## src/rtl/lz77_pkg.sv

```systemverilog
// lz77_pkg: sizes, end marker and FSM state encoding shared by the LZ77 encoder and decoder
package lz77_pkg;
    localparam int SEARCH_DEPTH = 9;
    localparam int OFF_W = 4;
    localparam int LEN_W = 3;
    localparam int CHAR_W = 8;
    localparam logic [CHAR_W-1:0] END_CHAR = 8'h24;
    typedef enum logic [2:0] {
        IDLE = 3'd0,
        COPY = 3'd1,
        LIT  = 3'd2,
        DONE = 3'd3
    } state_t;
endpackage

```

## src/rtl/lz77_decoder_if.sv

```systemverilog
// lz77_decoder_if: code tuple handshake in, decoded character stream and status out
interface lz77_decoder_if;
    import lz77_pkg::*;
    logic              in_valid;
    logic              in_ready;
    logic [OFF_W-1:0]  offset;
    logic [LEN_W-1:0]  match_len;
    logic [CHAR_W-1:0] char_nxt;
    logic              out_valid;
    logic [CHAR_W-1:0] out_char;
    logic              finish;
    logic              encode;
    modport master (output in_valid, offset, match_len, char_nxt,
                    input in_ready, out_valid, out_char, finish, encode);
    modport slave (input in_valid, offset, match_len, char_nxt,
                   output in_ready, out_valid, out_char, finish, encode);
endinterface

```

## src/rtl/lz77_search_buf.sv

```systemverilog
// lz77_search_buf: history shift register; entry 0 holds the most recently emitted character
module lz77_search_buf
    import lz77_pkg::*;
(
    input  logic              clk,
    input  logic              clear,
    input  logic              shift_en,
    input  logic [CHAR_W-1:0] din,
    input  logic [OFF_W-1:0]  rd_idx,
    output logic [CHAR_W-1:0] rd_data
);
    logic [CHAR_W-1:0] mem [SEARCH_DEPTH];
    always_ff @(posedge clk) begin
        if (clear) begin
            mem <= '{default: '0};
        end else if (shift_en) begin
            mem[0] <= din;
            for (int i = 1; i < SEARCH_DEPTH; i++) mem[i] <= mem[i-1];
        end
    end
    // offsets beyond the history read as 0, matching the encoder's view
    assign rd_data = rd_idx < OFF_W'(SEARCH_DEPTH) ? mem[rd_idx] : '0;
endmodule

```

## src/rtl/lz77_decoder.sv

```systemverilog
// lz77_decoder: expands (offset, match_len, char_nxt) tuples into one character per cycle
module lz77_decoder
    import lz77_pkg::*;
(
    input  logic          clk,
    input  logic          reset,
    lz77_decoder_if.slave bus
);
    state_t            state;
    logic [OFF_W-1:0]  off_r;
    logic [LEN_W-1:0]  len_r;
    logic [CHAR_W-1:0] char_r;
    logic [CHAR_W-1:0] rd_data;
    logic [CHAR_W-1:0] din;
    logic              shift_en;
    always_comb begin
        shift_en = state == COPY || (state == LIT && char_r != END_CHAR);
        din = state == COPY ? rd_data : char_r;
    end
    lz77_search_buf u_sbuf (
        .clk      (clk),
        .clear    (reset),
        .shift_en (shift_en),
        .din      (din),
        .rd_idx   (off_r),
        .rd_data  (rd_data)
    );
    assign bus.in_ready = state == IDLE;
    assign bus.encode = 1'b0;
    always_ff @(posedge clk) begin
        if (reset) begin
            state <= IDLE;
            off_r <= '0;
            len_r <= '0;
            char_r <= '0;
            bus.out_valid <= 1'b0;
            bus.out_char <= '0;
            bus.finish <= 1'b0;
        end else begin
            bus.out_valid <= 1'b0;
            case (state)
                IDLE: if (bus.in_valid) begin
                    off_r <= bus.offset;
                    len_r <= bus.match_len;
                    char_r <= bus.char_nxt;
                    state <= bus.match_len != '0 ? COPY : LIT;
                end
                // offset stays fixed while the buffer shifts, so overlapping copies replicate
                COPY: begin
                    bus.out_char <= rd_data;
                    bus.out_valid <= 1'b1;
                    len_r <= len_r - 1'b1;
                    if (len_r == LEN_W'(1)) state <= LIT;
                end
                LIT: if (char_r == END_CHAR) begin
                    state <= DONE;
                    bus.finish <= 1'b1;
                end else begin
                    bus.out_char <= char_r;
                    bus.out_valid <= 1'b1;
                    state <= IDLE;
                end
                default: state <= DONE;
            endcase
        end
    end
endmodule
```

## src/flat_wrapper.sv

```systemverilog
// flat-port wrapper written by rule: the top's interface ports become plain ports
module lz77_decoder_flat import lz77_pkg::*;
  (clk, reset, bus_in_valid, bus_offset, bus_match_len, bus_char_nxt, bus_in_ready, bus_out_valid, bus_out_char, bus_finish, bus_encode);
  lz77_decoder_if bus_i ();
  input  logic clk;
  input  logic reset;
  input wire logic [$bits(bus_i.in_valid)-1:0] bus_in_valid;
  input wire logic [$bits(bus_i.offset)-1:0] bus_offset;
  input wire logic [$bits(bus_i.match_len)-1:0] bus_match_len;
  input wire logic [$bits(bus_i.char_nxt)-1:0] bus_char_nxt;
  output wire logic [$bits(bus_i.in_ready)-1:0] bus_in_ready;
  output wire logic [$bits(bus_i.out_valid)-1:0] bus_out_valid;
  output wire logic [$bits(bus_i.out_char)-1:0] bus_out_char;
  output wire logic [$bits(bus_i.finish)-1:0] bus_finish;
  output wire logic [$bits(bus_i.encode)-1:0] bus_encode;
  assign bus_i.in_valid = bus_in_valid;
  assign bus_i.offset = bus_offset;
  assign bus_i.match_len = bus_match_len;
  assign bus_i.char_nxt = bus_char_nxt;
  assign bus_in_ready = bus_i.in_ready;
  assign bus_out_valid = bus_i.out_valid;
  assign bus_out_char = bus_i.out_char;
  assign bus_finish = bus_i.finish;
  assign bus_encode = bus_i.encode;
  lz77_decoder u_core (.clk(clk), .reset(reset), .bus(bus_i));
endmodule
```

## config.mk

```make
export PLATFORM = ihp-sg13g2
export DESIGN_NAME = lz77_decoder_flat
export DESIGN_NICKNAME = d
export VERILOG_FILES = /design/src/rtl/lz77_pkg.sv /design/src/rtl/lz77_decoder_if.sv /design/src/rtl/lz77_search_buf.sv /design/src/rtl/lz77_decoder.sv /design/src/flat_wrapper.sv
export SDC_FILE = /design/constraint.sdc
export NUM_CORES = 1
export LEC_CHECK = 0
export ABC_AREA = 1
export BUFFER_PORTS_ARGS = -buffer_cell sg13g2_buf_2
export CAP_MARGIN = 20
export CORE_MARGIN = 25
export CORE_UTILIZATION = 30
export CTS_BUF_LIST = sg13g2_buf_4
export CTS_CLUSTER_SIZE = 7
export DETAILED_ROUTE_END_ITERATION = 10
export PLACE_DENSITY = 0.49
export SYNTH_ARGS = -nofsm -noshare
export SYNTH_HDL_FRONTEND = slang
export SYNTH_SLANG_ARGS = --single-unit
export TNS_END_PERCENT = 30
```

## constraint.sdc

```tcl
create_clock -name clk -period 2.3 [get_ports clk]
set_input_delay 0.46 -clock clk [delete_from_list [all_inputs] [get_ports clk]]
set_output_delay 0.46 -clock clk [all_outputs]
set_load 0.05 [all_outputs]
```

### Word-level counts from Yosys, hierarchy flattened

Cells that the tools add are included.
Widths: inputs -> output; s select.

* logic and storage cells: 55
* memory bits (writable): 0
* flip-flop bits (word level): 100
* memories kept: 0
* latch bits: 0
* output and inout bits: 12
* bits of input ports: 18
* ROM bits: 0

* multiply operators: 0
* mux-type cells: 16
* bitwise operators: 1
* eq/ne operators: 8
* $lt $le $gt $ge: 2
* div/mod/pow operators: 0
* reduce and logical (&&, ||, !) cells: 11
* shifts and indexed selects: 0
* add/sub/neg operators: 1

Operator list (count)
* $mux 8: 5
* $bmux 8 s4: 1
* $pmux 8 s2: 1
* $reduce_and 2->1: 5
* $mux 3: 3
* $pmux 3 s3: 1
* $eq 8x6->1 const B: 1
* $ne 8x6->1 const B: 1
* $eq 3x1->1 const B: 2
* $ne 2x2->1 const B: 3
* $pmux 3 s2: 1
* $ge 5x5->1 const B: 1
* $not 4->5: 1
* $lt 4x4->1 const B: 1
* $mux 2: 2
* $reduce_bool 2->1: 2
* $eq 3x2->1 const B: 1
* $logic_not 3->1: 1
* $reduce_bool 3->1: 1
* $sub 3x1->3 const B: 1
* $pmux 1 s2: 1
* $logic_and 1x1->1: 1
* $logic_or 1x1->1: 1
* $mux 1: 1

### Longest topological paths before layout

Gate-level depths: netlist of run 1.

* depth after elaboration: 6
* gate-level depth with buffers: 10
* depth with buffers taken out: 8

### By module

Synthesis of run 1 repeated with hierarchy kept, for this count alone.

* cells, all modules: 667
* area, all modules: 9574.6 µm²

Modules (own cells, without submodules)
* lz77_search_buf: times used 1, cells each 458, sequential area each 3527.2 µm², area each 6704.2 µm²
* lz77_decoder: times used 1, cells each 209, sequential area each 1322.7 µm², area each 2870.4 µm²

### Worst setup path before layout of run 1

Ideal clock, no wire load.

* kind: in2reg
* start: in reset
* end: reg u_core.char_r[7]
* slack: 1.182 ns
* library setup time: 0.124 ns
* data arrival time: 0.994 ns
* stages: 6
* cell sequence: buf_1 > inv_1 > buf_2 > buf_1 > o21ai_1 > a21oi_1

RTL lines
* start, declared: RTL line flat_wrapper.sv:6 `input logic reset;`
* end signal, assigned: RTL line lz77_decoder.sv:45 `char_r <= bus.char_nxt;`
* end, declared: RTL line lz77_decoder.sv:12 `logic [CHAR_W-1:0] char_r;`

### Worst setup path in the final report of run 1

* start: reg u_core.char_r[1]
* end: reg u_core.u_sbuf.mem[19] (netlist bit)

* cells in the longest elaborated chain, start to end: 3

Ends and longest elaborated chain
* $ne 8x6->1: RTL line lz77_decoder.sv:17 `shift_en = state == COPY || (state == LIT && char_r != END_CHAR);`
* $logic_and 1x1->1: RTL line lz77_decoder.sv:17
* $logic_or 1x1->1: RTL line lz77_decoder.sv:17
* end, declared: RTL line lz77_search_buf.sv:12 `logic [CHAR_W-1:0] mem [SEARCH_DEPTH];`

Every way passes these cells.
A chain may end at the register's enable or synchronous reset.

==> flow_summary.yaml, run 1 <==
sta:
  hold_slack_ns: 0.291
  drv_fanout: 1
  worst_slew_pin_slew_ns: 0.410
  tns_ns: 0
  rsz0062_at_grt: "false"
  period_minus_slack_ns: 1.61
  setup_viol: 0
  final.setup_skew_ns: 0.00800
  slew_viol_final: 0
  fmax_mhz: 621
  maxSlewHeadroom_pct: 83.6
  period_share_pct: 70.1
  finalHoldViolCount: 0
clocking:
  clkTransAtPathRegs_ns: 0.05
  clockBufferDepth: 2
  root_buffer: "buf_4"
  cts_setup_buffers: 0
  clkLatencyLatePin_ns: 0.31
  cts_buffers: 17
  cts-htree-levels: 4
  cts.repair.resized: 0
  cts_num_sinks: 99
  cts_tree: "built"
  cts_hold_buffers: 0
setup_path:
  cp-end-kind: "flip-flop"
  cp-start-kind: "flip-flop"
  worstPathMaxFanout: 8
  slowest_stage: "buf_1"
  critical-path-max-stage-delay_ns: 0.22
  cp_cell_sequence: "inv_2, nand4_1, nor2_1, nor2_1, nor2_2, buf_1, buf_1, buf_1, o21ai_1, a21oi_1"
  cp_data_required_time_ns: 2.49
  r2r_setup_slack_ns: 0.69
  crit_type: "reg -> reg"
  rr_worst_depth: 10
  cp.arrival_ns: 1.80
  crit_top_cell: "buf_1"
die:
  ios: 30
  core_um2: 29600
  start_util_pct: 30.8
  dieArea_um2: 50300
  die_w_um: 224
  rows: 45
  n_tap_cell: 0
  die_height_um: 224
grt:
  grt.total_usage_pct: 4.72
  grt_pass1_wl_mm: 27.6
  grt_pass1_vias: 4486
  busiest_layer: "Metal2"
  use_metal3_pct: 8.30
  grt_use_metal2_pct: 10.8
  grt.metal4_usage_pct: 0
  grt_max_degree: 17
  antenna_found_initial: 0
  grt_overflow_total: 0
hold_path:
  min_path_type: "reg -> reg"
  min_delay_path_depth: 2
logic_synthesis:
  synth-seq-cells: 99
  synthXorXnorAreaFrac_pct: 0
  synth_compound_area_share_pct: 17.5
  synth_area_um2: 9110
  synth_mux_area_share_pct: 0
  netlist_instances: 606
  avgSynthCellArea_um2: 15.0
  yosysSeqAreaShare_pct: 53.2
  synth_comb_area_leader: "simple AND/OR/NAND/NOR gates"
  yosys_warnings: 1
  synth_cell_types: 23
  yosys.area_share.simple_pct: 19.6
power:
  p_leak_nw: 1220
  power.density_nw_per_um2: 568
  peakVddDrop_mv: 11.2
routing:
  drtIter0Drc: 153
  drc: 0
  wl_mm: 17.2
  detail_route.vias_per_cell: 5.42
  ant_nets: 0
  drtPass1Iterations: 4
  wl_per_cell_um: 22.0
  num_vias: 4240
placement:
  portBuffers: 28
  dp_hpwl_mm: 13.5
  gp_congestion: 0.497
layout:
  layout-drive-gt1-share_pct: 7.02
  mostFrequentLayoutCells: "dfrbpq_1 (99), tiehi (99), nand2_1 (93)"
  nets: 790
  area_growth_pct: 13.9
  diodes: 0
outcome:
  violations: "max-fanout violations"
  status: "finished with violations"
run:
  cap_violations: 0
-- per-stage QoR --
stage / instance area, um2 / total power [mW] / util (%) / cells / setup slack, ns
5_1_grt: 10400 / 6.31 / 35.1 / 783 / 0.492
3_5_place_dp: 10100 / 5.26 / 34.0 / 753 / 0.682
6_report: 10400 / 5.90 / 35.1 / 783 / 0.689
3_3_place_gp: 10100 / 5.22 / 34.0 / 753 / 0.749
2_1_floorplan: 9820 / 4.88 / - / 704 / 1.18
4_1_cts: 10400 / 5.96 / 35.1 / 783 / 0.652
-- final timing paths --
check,startpoint,endpoint
max,u_core.char_r[1]$_SDFFE_PP0P_,u_core.u_sbuf.mem[19]$_SDFFE_PP0P_
min,u_core.bus.finish$_SDFFE_PP0P_,u_core.bus.finish$_SDFFE_PP0P_
max reg2reg,u_core.char_r[1]$_SDFFE_PP0P_,u_core.u_sbuf.mem[19]$_SDFFE_PP0P_
min reg2reg,u_core.bus.finish$_SDFFE_PP0P_,u_core.bus.finish$_SDFFE_PP0P_
-- sequential cells by signal, indices dropped and copies added, names as in the netlist --
register / flops
u_core.char_r: 8
u_core.bus.out_char: 8
u_core.bus.out_valid: 1
u_core.u_sbuf.mem: 72
u_core.off_r: 4
u_core.len_r: 3
u_core.state: 2
u_core.bus.finish: 1
-- cell usage after synthesis (all sizes together) --
library cell | number | area (um2)
nand2b | 10 | 90.7
a21oi | 91 | 826
a22oi | 1 | 10.8
nor4 | 1 | 21.8
nor2b | 8 | 72.6
dfrbpq | 99 | 4850
nand2 | 94 | 686
a221oi | 1 | 14.5
tielo | 1 | 7.26
buf | 44 | 488
nor2 | 27 | 207
inv | 68 | 377
nand4 | 1 | 10.9
nor3 | 9 | 81.6
nand3 | 68 | 617
o21ai | 82 | 744
tiehi | 1 | 7.26
-- final cells by class --
cell class              count  area [um2]
repair buffers             93         728
tie cells                 100         726
inverters                  68         377
clock inverters            13        70.8
fillers                  1993       19200
flip-flops and latches     99        4850
multi-input cells         393        3380
clock buffers              17         247
-- critical path, delay by kind of cell (launching register included) --
family / cells / cell delay [ns]
AO/OA/AOI/OAI: 2 / 0.15
buffers and inverters: 4 / 0.64
flip-flops: 1 / 0.19
AND/OR/NAND/NOR: 4 / 0.50
-- metal layers --
metal	share of wire, %	routed length [um]	vias to the layer above
Metal2	50	8570	1844
Metal5	0.16	27	-
Metal4	1.8	303	4
Metal1	-	-	2327
Metal3	48	8290	65
-- kinds of logic after synthesis --
kind of cell | after synthesis
and+or+nand+nor | 218
buffers and inverters | 112
DFF | 99
other | 2
AOI/OAI and AO/OA | 175
-- power by group --
part,switching (mW),internal [mW],total (mW)
clock network,0.398,0.288,0.687
registers,0.199,3.11,3.31
logic,1.28,0.624,1.90
No activity file was read; power rests on OpenSTA's default activity.
==> inputs of run 2 (changes only) <==
==> constraint.sdc (replaced) <==
create_clock -name clk -period 1.6 [get_ports clk]
set_input_delay 0.32 -clock clk [delete_from_list [all_inputs] [get_ports clk]]
set_output_delay 0.32 -clock clk [all_outputs]
set_load 0.05 [all_outputs]
==> run 2 against run 1 <==
The flow still finishes with violations (max-fanout violations). Flip-flop and latch count stayed put. Global-route usage increased by 0.13 points. Critical path type unchanged. Core utilization increased by 0.57 points. Maximum frequency is 16% higher. Wire length is 2.7% higher.
==> flow_summary.yaml, run 2 (synthesized netlist as in run 1, its figures left out) <==
power:
  p_leak_nw: 1210
  netSwitchingPower_mw: 2.75
  combPwrFrac_pct: 33.6
  peakVddDrop_mv: 10.1
  p_int_mw: 5.90
  p_seq_share_pct: 55.0
  clock_power_share_pct: 11.4
  swShare_pct: 31.8
  power.density_nw_per_um2: 820
clocking:
  cts.repair.resized: 0
  cts_setup_buffers: 0
  cts_buffers: 17
  clkTransAtPathRegs_ns: 0.06
  cts_tree: "built"
  root_buffer: "buf_4"
  clockBufferDepth: 2
  cts_hold_buffers: 0
  cts-htree-levels: 4
  clkLatencyLatePin_ns: 0.31
  cts_num_sinks: 99
die:
  rows: 45
  ios: 30
  dieArea_um2: 50300
  start_util_pct: 30.8
  die_height_um: 224
  n_tap_cell: 0
  die_w_um: 224
  core_um2: 29600
outcome:
  violations: "max-fanout violations"
  status: "finished with violations"
grt:
  use_metal3_pct: 8.21
  grt_overflow_total: 0
  grt_pass1_vias: 4498
  grt_pass1_wl_mm: 28.3
  grt_use_metal2_pct: 11.5
  antenna_found_initial: 0
  grt.total_usage_pct: 4.85
  grt.metal4_usage_pct: 0
  grt_max_degree: 17
  busiest_layer: "Metal2"
run:
  cap_violations: 0
sta:
  fmax_mhz: 717
  maxSlewHeadroom_pct: 82.5
  finalHoldViolCount: 0
  period_minus_slack_ns: 1.39
  final.setup_skew_ns: 0.00816
  drv_fanout: 1
  rsz0062_at_grt: "false"
  worst_slew_pin_slew_ns: 0.439
  slew_viol_final: 0
  setup_viol: 0
  period_share_pct: 87.2
  tns_ns: 0
routing:
  ant_nets: 0
  drtIter0Drc: 171
  num_vias: 4244
  detail_route.vias_per_cell: 5.34
  wl_per_cell_um: 22.2
  drtPass1Iterations: 4
  drc: 0
  wl_metal3_mm: 8.18
  metal4_length_um: 71
  wl_mm: 17.7
  wl_metal2_mm: 9.40
hold_path:
  min_delay_path_depth: 2
  hold_start: "reset"
  min_path_type: "in -> reg"
  holdPathEnd: "u_core.len_r[1]$_SDFFE_PP0P_"
layout:
  largestRegisters: "u_core.u_sbuf.mem: 72 flops, u_core.bus.out_char: 8 flops, u_core.char_r: 8 flops"
  area_growth_pct: 15.8
  final_util_pct: 35.7
  mostFrequentLayoutCells: "dfrbpq_1 (99), tiehi (99), nand2_1 (93)"
  nets: 802
  n_fill_cell: 1992
  largest_reg_flops: 72
  diodes: 0
  largest_register: "u_core.u_sbuf.mem"
  layout-drive-gt1-share_pct: 8.18
setup_path:
  reg2reg_from: "u_core.char_r[1]$_SDFFE_PP0P_"
  cp_data_required_time_ns: 1.78
  crit_type: "reg -> reg"
  reg2reg_to: "u_core.u_sbuf.mem[20]$_SDFFE_PP0P_"
  cp.arrival_ns: 1.58
  worstPathMaxFanout: 8
  cp-start-kind: "flip-flop"
  rr_worst_depth: 10
  r2r_setup_slack_ns: 0.21
  cp-end-kind: "flip-flop"
placement:
  dp_hpwl_mm: 14.0
  portBuffers: 28
  gp_congestion: 0.492
[run 2: power by group through the flow]
stage | registers, mW | clock network (mW) | logic (mW)
floorplan | 4.82 | 0 | 2.20
global placement | 4.81 | 0 | 2.87
detailed placement | 4.82 | 0 | 2.91
CTS | 4.77 | 1.04 | 2.93
global route | 4.82 | 1.12 | 3.31
finish | 4.76 | 0.990 | 2.90
[run 2: worst max path at each step]
stage                                       start                                 end  slack, ns
global route        u_core.char_r[0]$_SDFFE_PP0P_  u_core.u_sbuf.mem[20]$_SDFFE_PP0P_       0.02
global placement    u_core.char_r[1]$_SDFFE_PP0P_  u_core.u_sbuf.mem[27]$_SDFFE_PP0P_       0.22
detailed placement  u_core.char_r[1]$_SDFFE_PP0P_  u_core.u_sbuf.mem[20]$_SDFFE_PP0P_       0.20
finish              u_core.char_r[1]$_SDFFE_PP0P_  u_core.u_sbuf.mem[20]$_SDFFE_PP0P_       0.21
floorplan            u_core.state[0]$_SDFFE_PP0P_        u_core.off_r[1]$_SDFFE_PP0P_       0.53
CTS                 u_core.char_r[1]$_SDFFE_PP0P_  u_core.u_sbuf.mem[20]$_SDFFE_PP0P_       0.18
[run 2: metrics by stage]
stage	cell area (um2)	hold slack, ns	instances	power, mW	setup slack (ns)
after CTS	10500	0.160	795	8.73	0.177
after global routing	10500	0.156	795	9.24	0.0183
after global placement	10200	0.286	765	7.68	0.220
final	10500	0.190	795	8.66	0.205
after detailed placement	10200	0.292	765	7.74	0.202
after floorplan	9820	0.274	704	7.02	0.534
[run 2: metal layers]
| layer | vias to the layer above | part of all wire (%) |
|---|---|---|
| Metal4 | 0 | 0.40 |
| Metal3 | 27 | 46 |
| Metal2 | 1865 | 53 |
| Metal5 | - | 0 |
| Metal1 | 2352 | - |
[run 2: cell type report]
| type | count | area [um2] | area share [%] |
|---|---|---|---|
| timing repair buffer | 105 | 896 | 8.50 |
| inverter | 68 | 377 | 3.58 |
| sequential | 99 | 4850 | 46.0 |
| multi-input combinational | 393 | 3380 | 32.1 |
| clock buffer | 17 | 247 | 2.34 |
| clock inverter | 13 | 70.8 | 0.671 |
| tie | 100 | 726 | 6.88 |
[run 2: worst max-delay path, stage by stage (launching register included)]
cell and delay [ns]:
dfrbpq_1 0.20, inv_2 0.03, nand4_1 0.16, nor2_1 0.13
nor2_1 0.07, nor2_2 0.12, buf_8 0.12, buf_2 0.11
buf_1 0.18, o21ai_1 0.09, a21oi_1 0.07
==> inputs of run 3 (changes only) <==
--- a/config.mk
+++ b/config.mk
@@ -5,13 +5,13 @@
 export SDC_FILE = /design/constraint.sdc
 export NUM_CORES = 1
 export LEC_CHECK = 0
-export ABC_AREA = 1
+export ABC_AREA = 0
 export BUFFER_PORTS_ARGS = -buffer_cell sg13g2_buf_2
 export CAP_MARGIN = 20
 export CORE_MARGIN = 25
 export CORE_UTILIZATION = 30
 export CTS_BUF_LIST = sg13g2_buf_4
-export CTS_CLUSTER_SIZE = 7
+export CTS_CLUSTER_SIZE = 6
 export DETAILED_ROUTE_END_ITERATION = 10
 export PLACE_DENSITY = 0.49
 export SYNTH_ARGS = -nofsm -noshare
==> run 3 against run 2 <==
Critical path depth fell by 7. Via count fell by 8.3%. Critical endpoint is now bus_in_ready. The flow still finishes with violations (max-fanout violations). Largest power group unchanged. Synthesized cell count fell by 11%.
==> flow_summary.yaml, run 3 <==
outcome:
  status: "finished with violations"
  violations: "max-fanout violations"
grt:
  grt_pass1_vias: 4218
  grt_max_degree: 17
  antenna_found_initial: 0
  grt_pass1_wl_mm: 27.9
  grt_overflow_total: 0
  grt.total_usage_pct: 4.49
setup_path:
  cp-end-kind: "output pin"
  critical-path-max-stage-delay_ns: 0.26
  cp_cell_sequence: "buf_1, nor2_2, buf_2"
  slowest_stage: "dfrbpq_1"
  rr_worst_depth: 6
  worst-path-buf-inv: 2
  worstPathMaxFanout: 8
  r2r_setup_slack_ns: 0.23
  cpLargestDelayFamily: "buffers and inverters"
  reg2reg_to: "u_core.bus.out_char[3]$_SDFFE_PP0P_"
  cp_data_required_time_ns: 1.28
  reg2reg_from: "u_core.state[1]$_SDFFE_PP0P_"
  cp-start-kind: "flip-flop"
  cp.arrival_ns: 1.05
  crit_type: "reg -> out"
sta:
  tns_ns: 0
  worst_slew_pin_slew_ns: 0.377
  fmax_mhz: 728
  maxSlewHeadroom_pct: 85.0
  slew_viol_final: 0
  final.setup_skew_ns: 0.0109
  finalHoldViolCount: 0
  worst_slack_ns: 0.227
  period_share_pct: 85.8
  period_minus_slack_ns: 1.37
  setup_viol: 0
  drv_fanout: 1
  rsz0062_at_grt: "false"
layout:
  largest_reg_flops: 72
  final_common_cell: "nand2_1"
  layout-drive-gt1-share_pct: 24.7
  diodes: 0
  mostFrequentLayoutCells: "nand2_1 (138), dfrbpq_1 (99), tiehi (99)"
  largest_register: "u_core.u_sbuf.mem"
  area_growth_pct: 9.51
  n_fill_cell: 2122
  regArea_um2: 4850
  multi_input_area_um2: 4210
  nets: 712
  largestRegisters: "u_core.u_sbuf.mem: 72 flops, u_core.bus.out_char: 8 flops, u_core.char_r: 8 flops"
routing:
  drtPass1Iterations: 4
  num_vias: 3893
  drtIter0Drc: 146
  detail_route.vias_per_cell: 5.52
  highest_layer: "Metal4"
  ant_nets: 0
  metal4_length_um: 152
  drc: 0
  wl_metal2_mm: 9.18
  wl_metal3_mm: 8.26
  wl_mm: 17.6
  wl_per_cell_um: 24.9
logic_synthesis:
  netlist_instances: 538
  yosys_warnings: 1
  synth-seq-cells: 99
  synth_cell_types: 34
  yosysSeqAreaShare_pct: 48.9
  yosysMostFrequentCell: "nand2_1"
  synthFlopType: "dfrbpq_1"
  yosysTopAreaCell: "dfrbpq_1"
  synth_area_um2: 9920
  avgSynthCellArea_um2: 18.4
  yosys.area.top_type_share_pct: 48.9
  synth_common_cells: "nand2_1 (138), dfrbpq_1 (99), nand2_2 (57)"
  synth_area_leaders: "dfrbpq_1 (49%), nand2_1 (10%), a21oi_2 (7.5%), nand2_2 (6.3%), mux4_1 (5.8%)"
power:
  peakVddDrop_mv: 15.3
  netSwitchingPower_mw: 1.17
  total_power_mw: 5.32
  clock_power_share_pct: 18.6
  p_seq_share_pct: 65.6
  swShare_pct: 22.0
  combPwrFrac_pct: 15.8
  power.density_nw_per_um2: 489
  p_leak_nw: 1360
  p_int_mw: 4.15
die:
  dieArea_um2: 53800
  die_w_um: 232
  ios: 30
  n_tap_cell: 0
  core_um2: 32100
  die_height_um: 232
  rows: 47
  start_util_pct: 30.9
clocking:
  cts_num_sinks: 99
  cts_hold_buffers: 0
  clockBufferDepth: 2
  cts.repair.resized: 0
  cts-htree-levels: 4
  root_buffer: "buf_4"
  cts_setup_buffers: 0
  cts_tree: "built"
  clkLatencyLatePin_ns: 0.31
  cts_buffers: 17
  clkTransAtPathRegs_ns: 0.05
placement:
  gp_congestion: 0.490
  portBuffers: 28
  dp_hpwl_mm: 13.6
  place_ws_ns: 0.229
hold_path:
  min_path_type: "in -> reg"
  min_delay_path_depth: 3
  hold_start: "bus_offset[3]"
  holdPathEnd: "u_core.off_r[3]$_SDFFE_PP0P_"
run:
  cap_violations: 0
## run 3: cell types whose count changed in the layout (fill, tap and decap cells not counted), sizes merged, moves of 3 or more
cell    delta
nor2      -15
nand3     -62
mux2       +8
nand2    +101
nand2b     -5
buf       -19
mux4      +15
nor3       -3
a22oi      +4
o21ai     -68
inv       -64
nand4      +4
and2       +4
a21oi      +3
## run 3: logic make-up after synthesis
| logic type | Yosys count | synth area share, % |
|---|---|---|
| buf+inv | 51 | 8.58 |
| mux | 23 | 7.22 |
| compound gates | 118 | 13.9 |
| other cells | 2 | 0.146 |
| simple gates | 245 | 21.3 |
| flops | 99 | 48.9 |
## run 3: worst max-delay path by stage
stage | end | start | cells after the start
after floorplan | u_core.char_r[0]$_SDFFE_PP0P_ | u_core.state[1]$_SDFFE_PP0P_ | 8
after global placement | u_core.u_sbuf.mem[4]$_SDFFE_PP0P_ | u_core.char_r[6]$_SDFFE_PP0P_ | 7
after detailed placement | u_core.u_sbuf.mem[4]$_SDFFE_PP0P_ | u_core.char_r[7]$_SDFFE_PP0P_ | 7
after CTS | u_core.u_sbuf.mem[4]$_SDFFE_PP0P_ | u_core.char_r[7]$_SDFFE_PP0P_ | 7
after global routing | u_core.u_sbuf.mem[4]$_SDFFE_PP0P_ | u_core.char_r[7]$_SDFFE_PP0P_ | 7
final | bus_in_ready | u_core.state[1]$_SDFFE_PP0P_ | 3
## run 3: per-stage QoR
step / area, um2 / util [%] / hold WS, ns / cells
after floorplan: 10600 / - / 0.273 / 636
after global routing: 10900 / 33.8 / 0.146 / 705
after global placement: 10500 / 32.8 / 0.272 / 675
after CTS: 10900 / 33.8 / 0.153 / 705
final: 10900 / 33.8 / 0.183 / 705
after detailed placement: 10500 / 32.8 / 0.274 / 675
## run 3: worst register-to-register path, stage by stage, from the launching register on
cell	delay [ns]
dfrbpq_1	0.29
nor2b_1	0.29
buf_2	0.19
nand2_1	0.12
a21oi_1	0.11
a22oi_1	0.17
nand2_1	0.08
## run 3: final cells by class
type	count	area share (%)
Clock buffer	17	2.27
Multi-Input combinational cell	386	38.7
Timing Repair Buffer	86	6.85
Sequential cell	99	44.6
Tie cell	100	6.68
Inverter	4	0.200
Clock inverter	13	0.651
## run 3: power by group through the flow
stage | clock (mW) | combinational (mW) | sequential (mW)
floorplan | 0 | 0.886 | 3.53
global placement | 0 | 0.845 | 3.54
detailed placement | 0 | 0.846 | 3.54
CTS | 1.05 | 0.850 | 3.49
global route | 1.14 | 0.927 | 3.49
finish | 0.989 | 0.839 | 3.49
## run 3: per-layer routing
metal | vias up | global-route usage, %
Metal5 | - | 0
Metal4 | 0 | 0
Metal3 | 29 | 7.76
Metal2 | 1745 | 10.5
Metal1 | 2119 | -
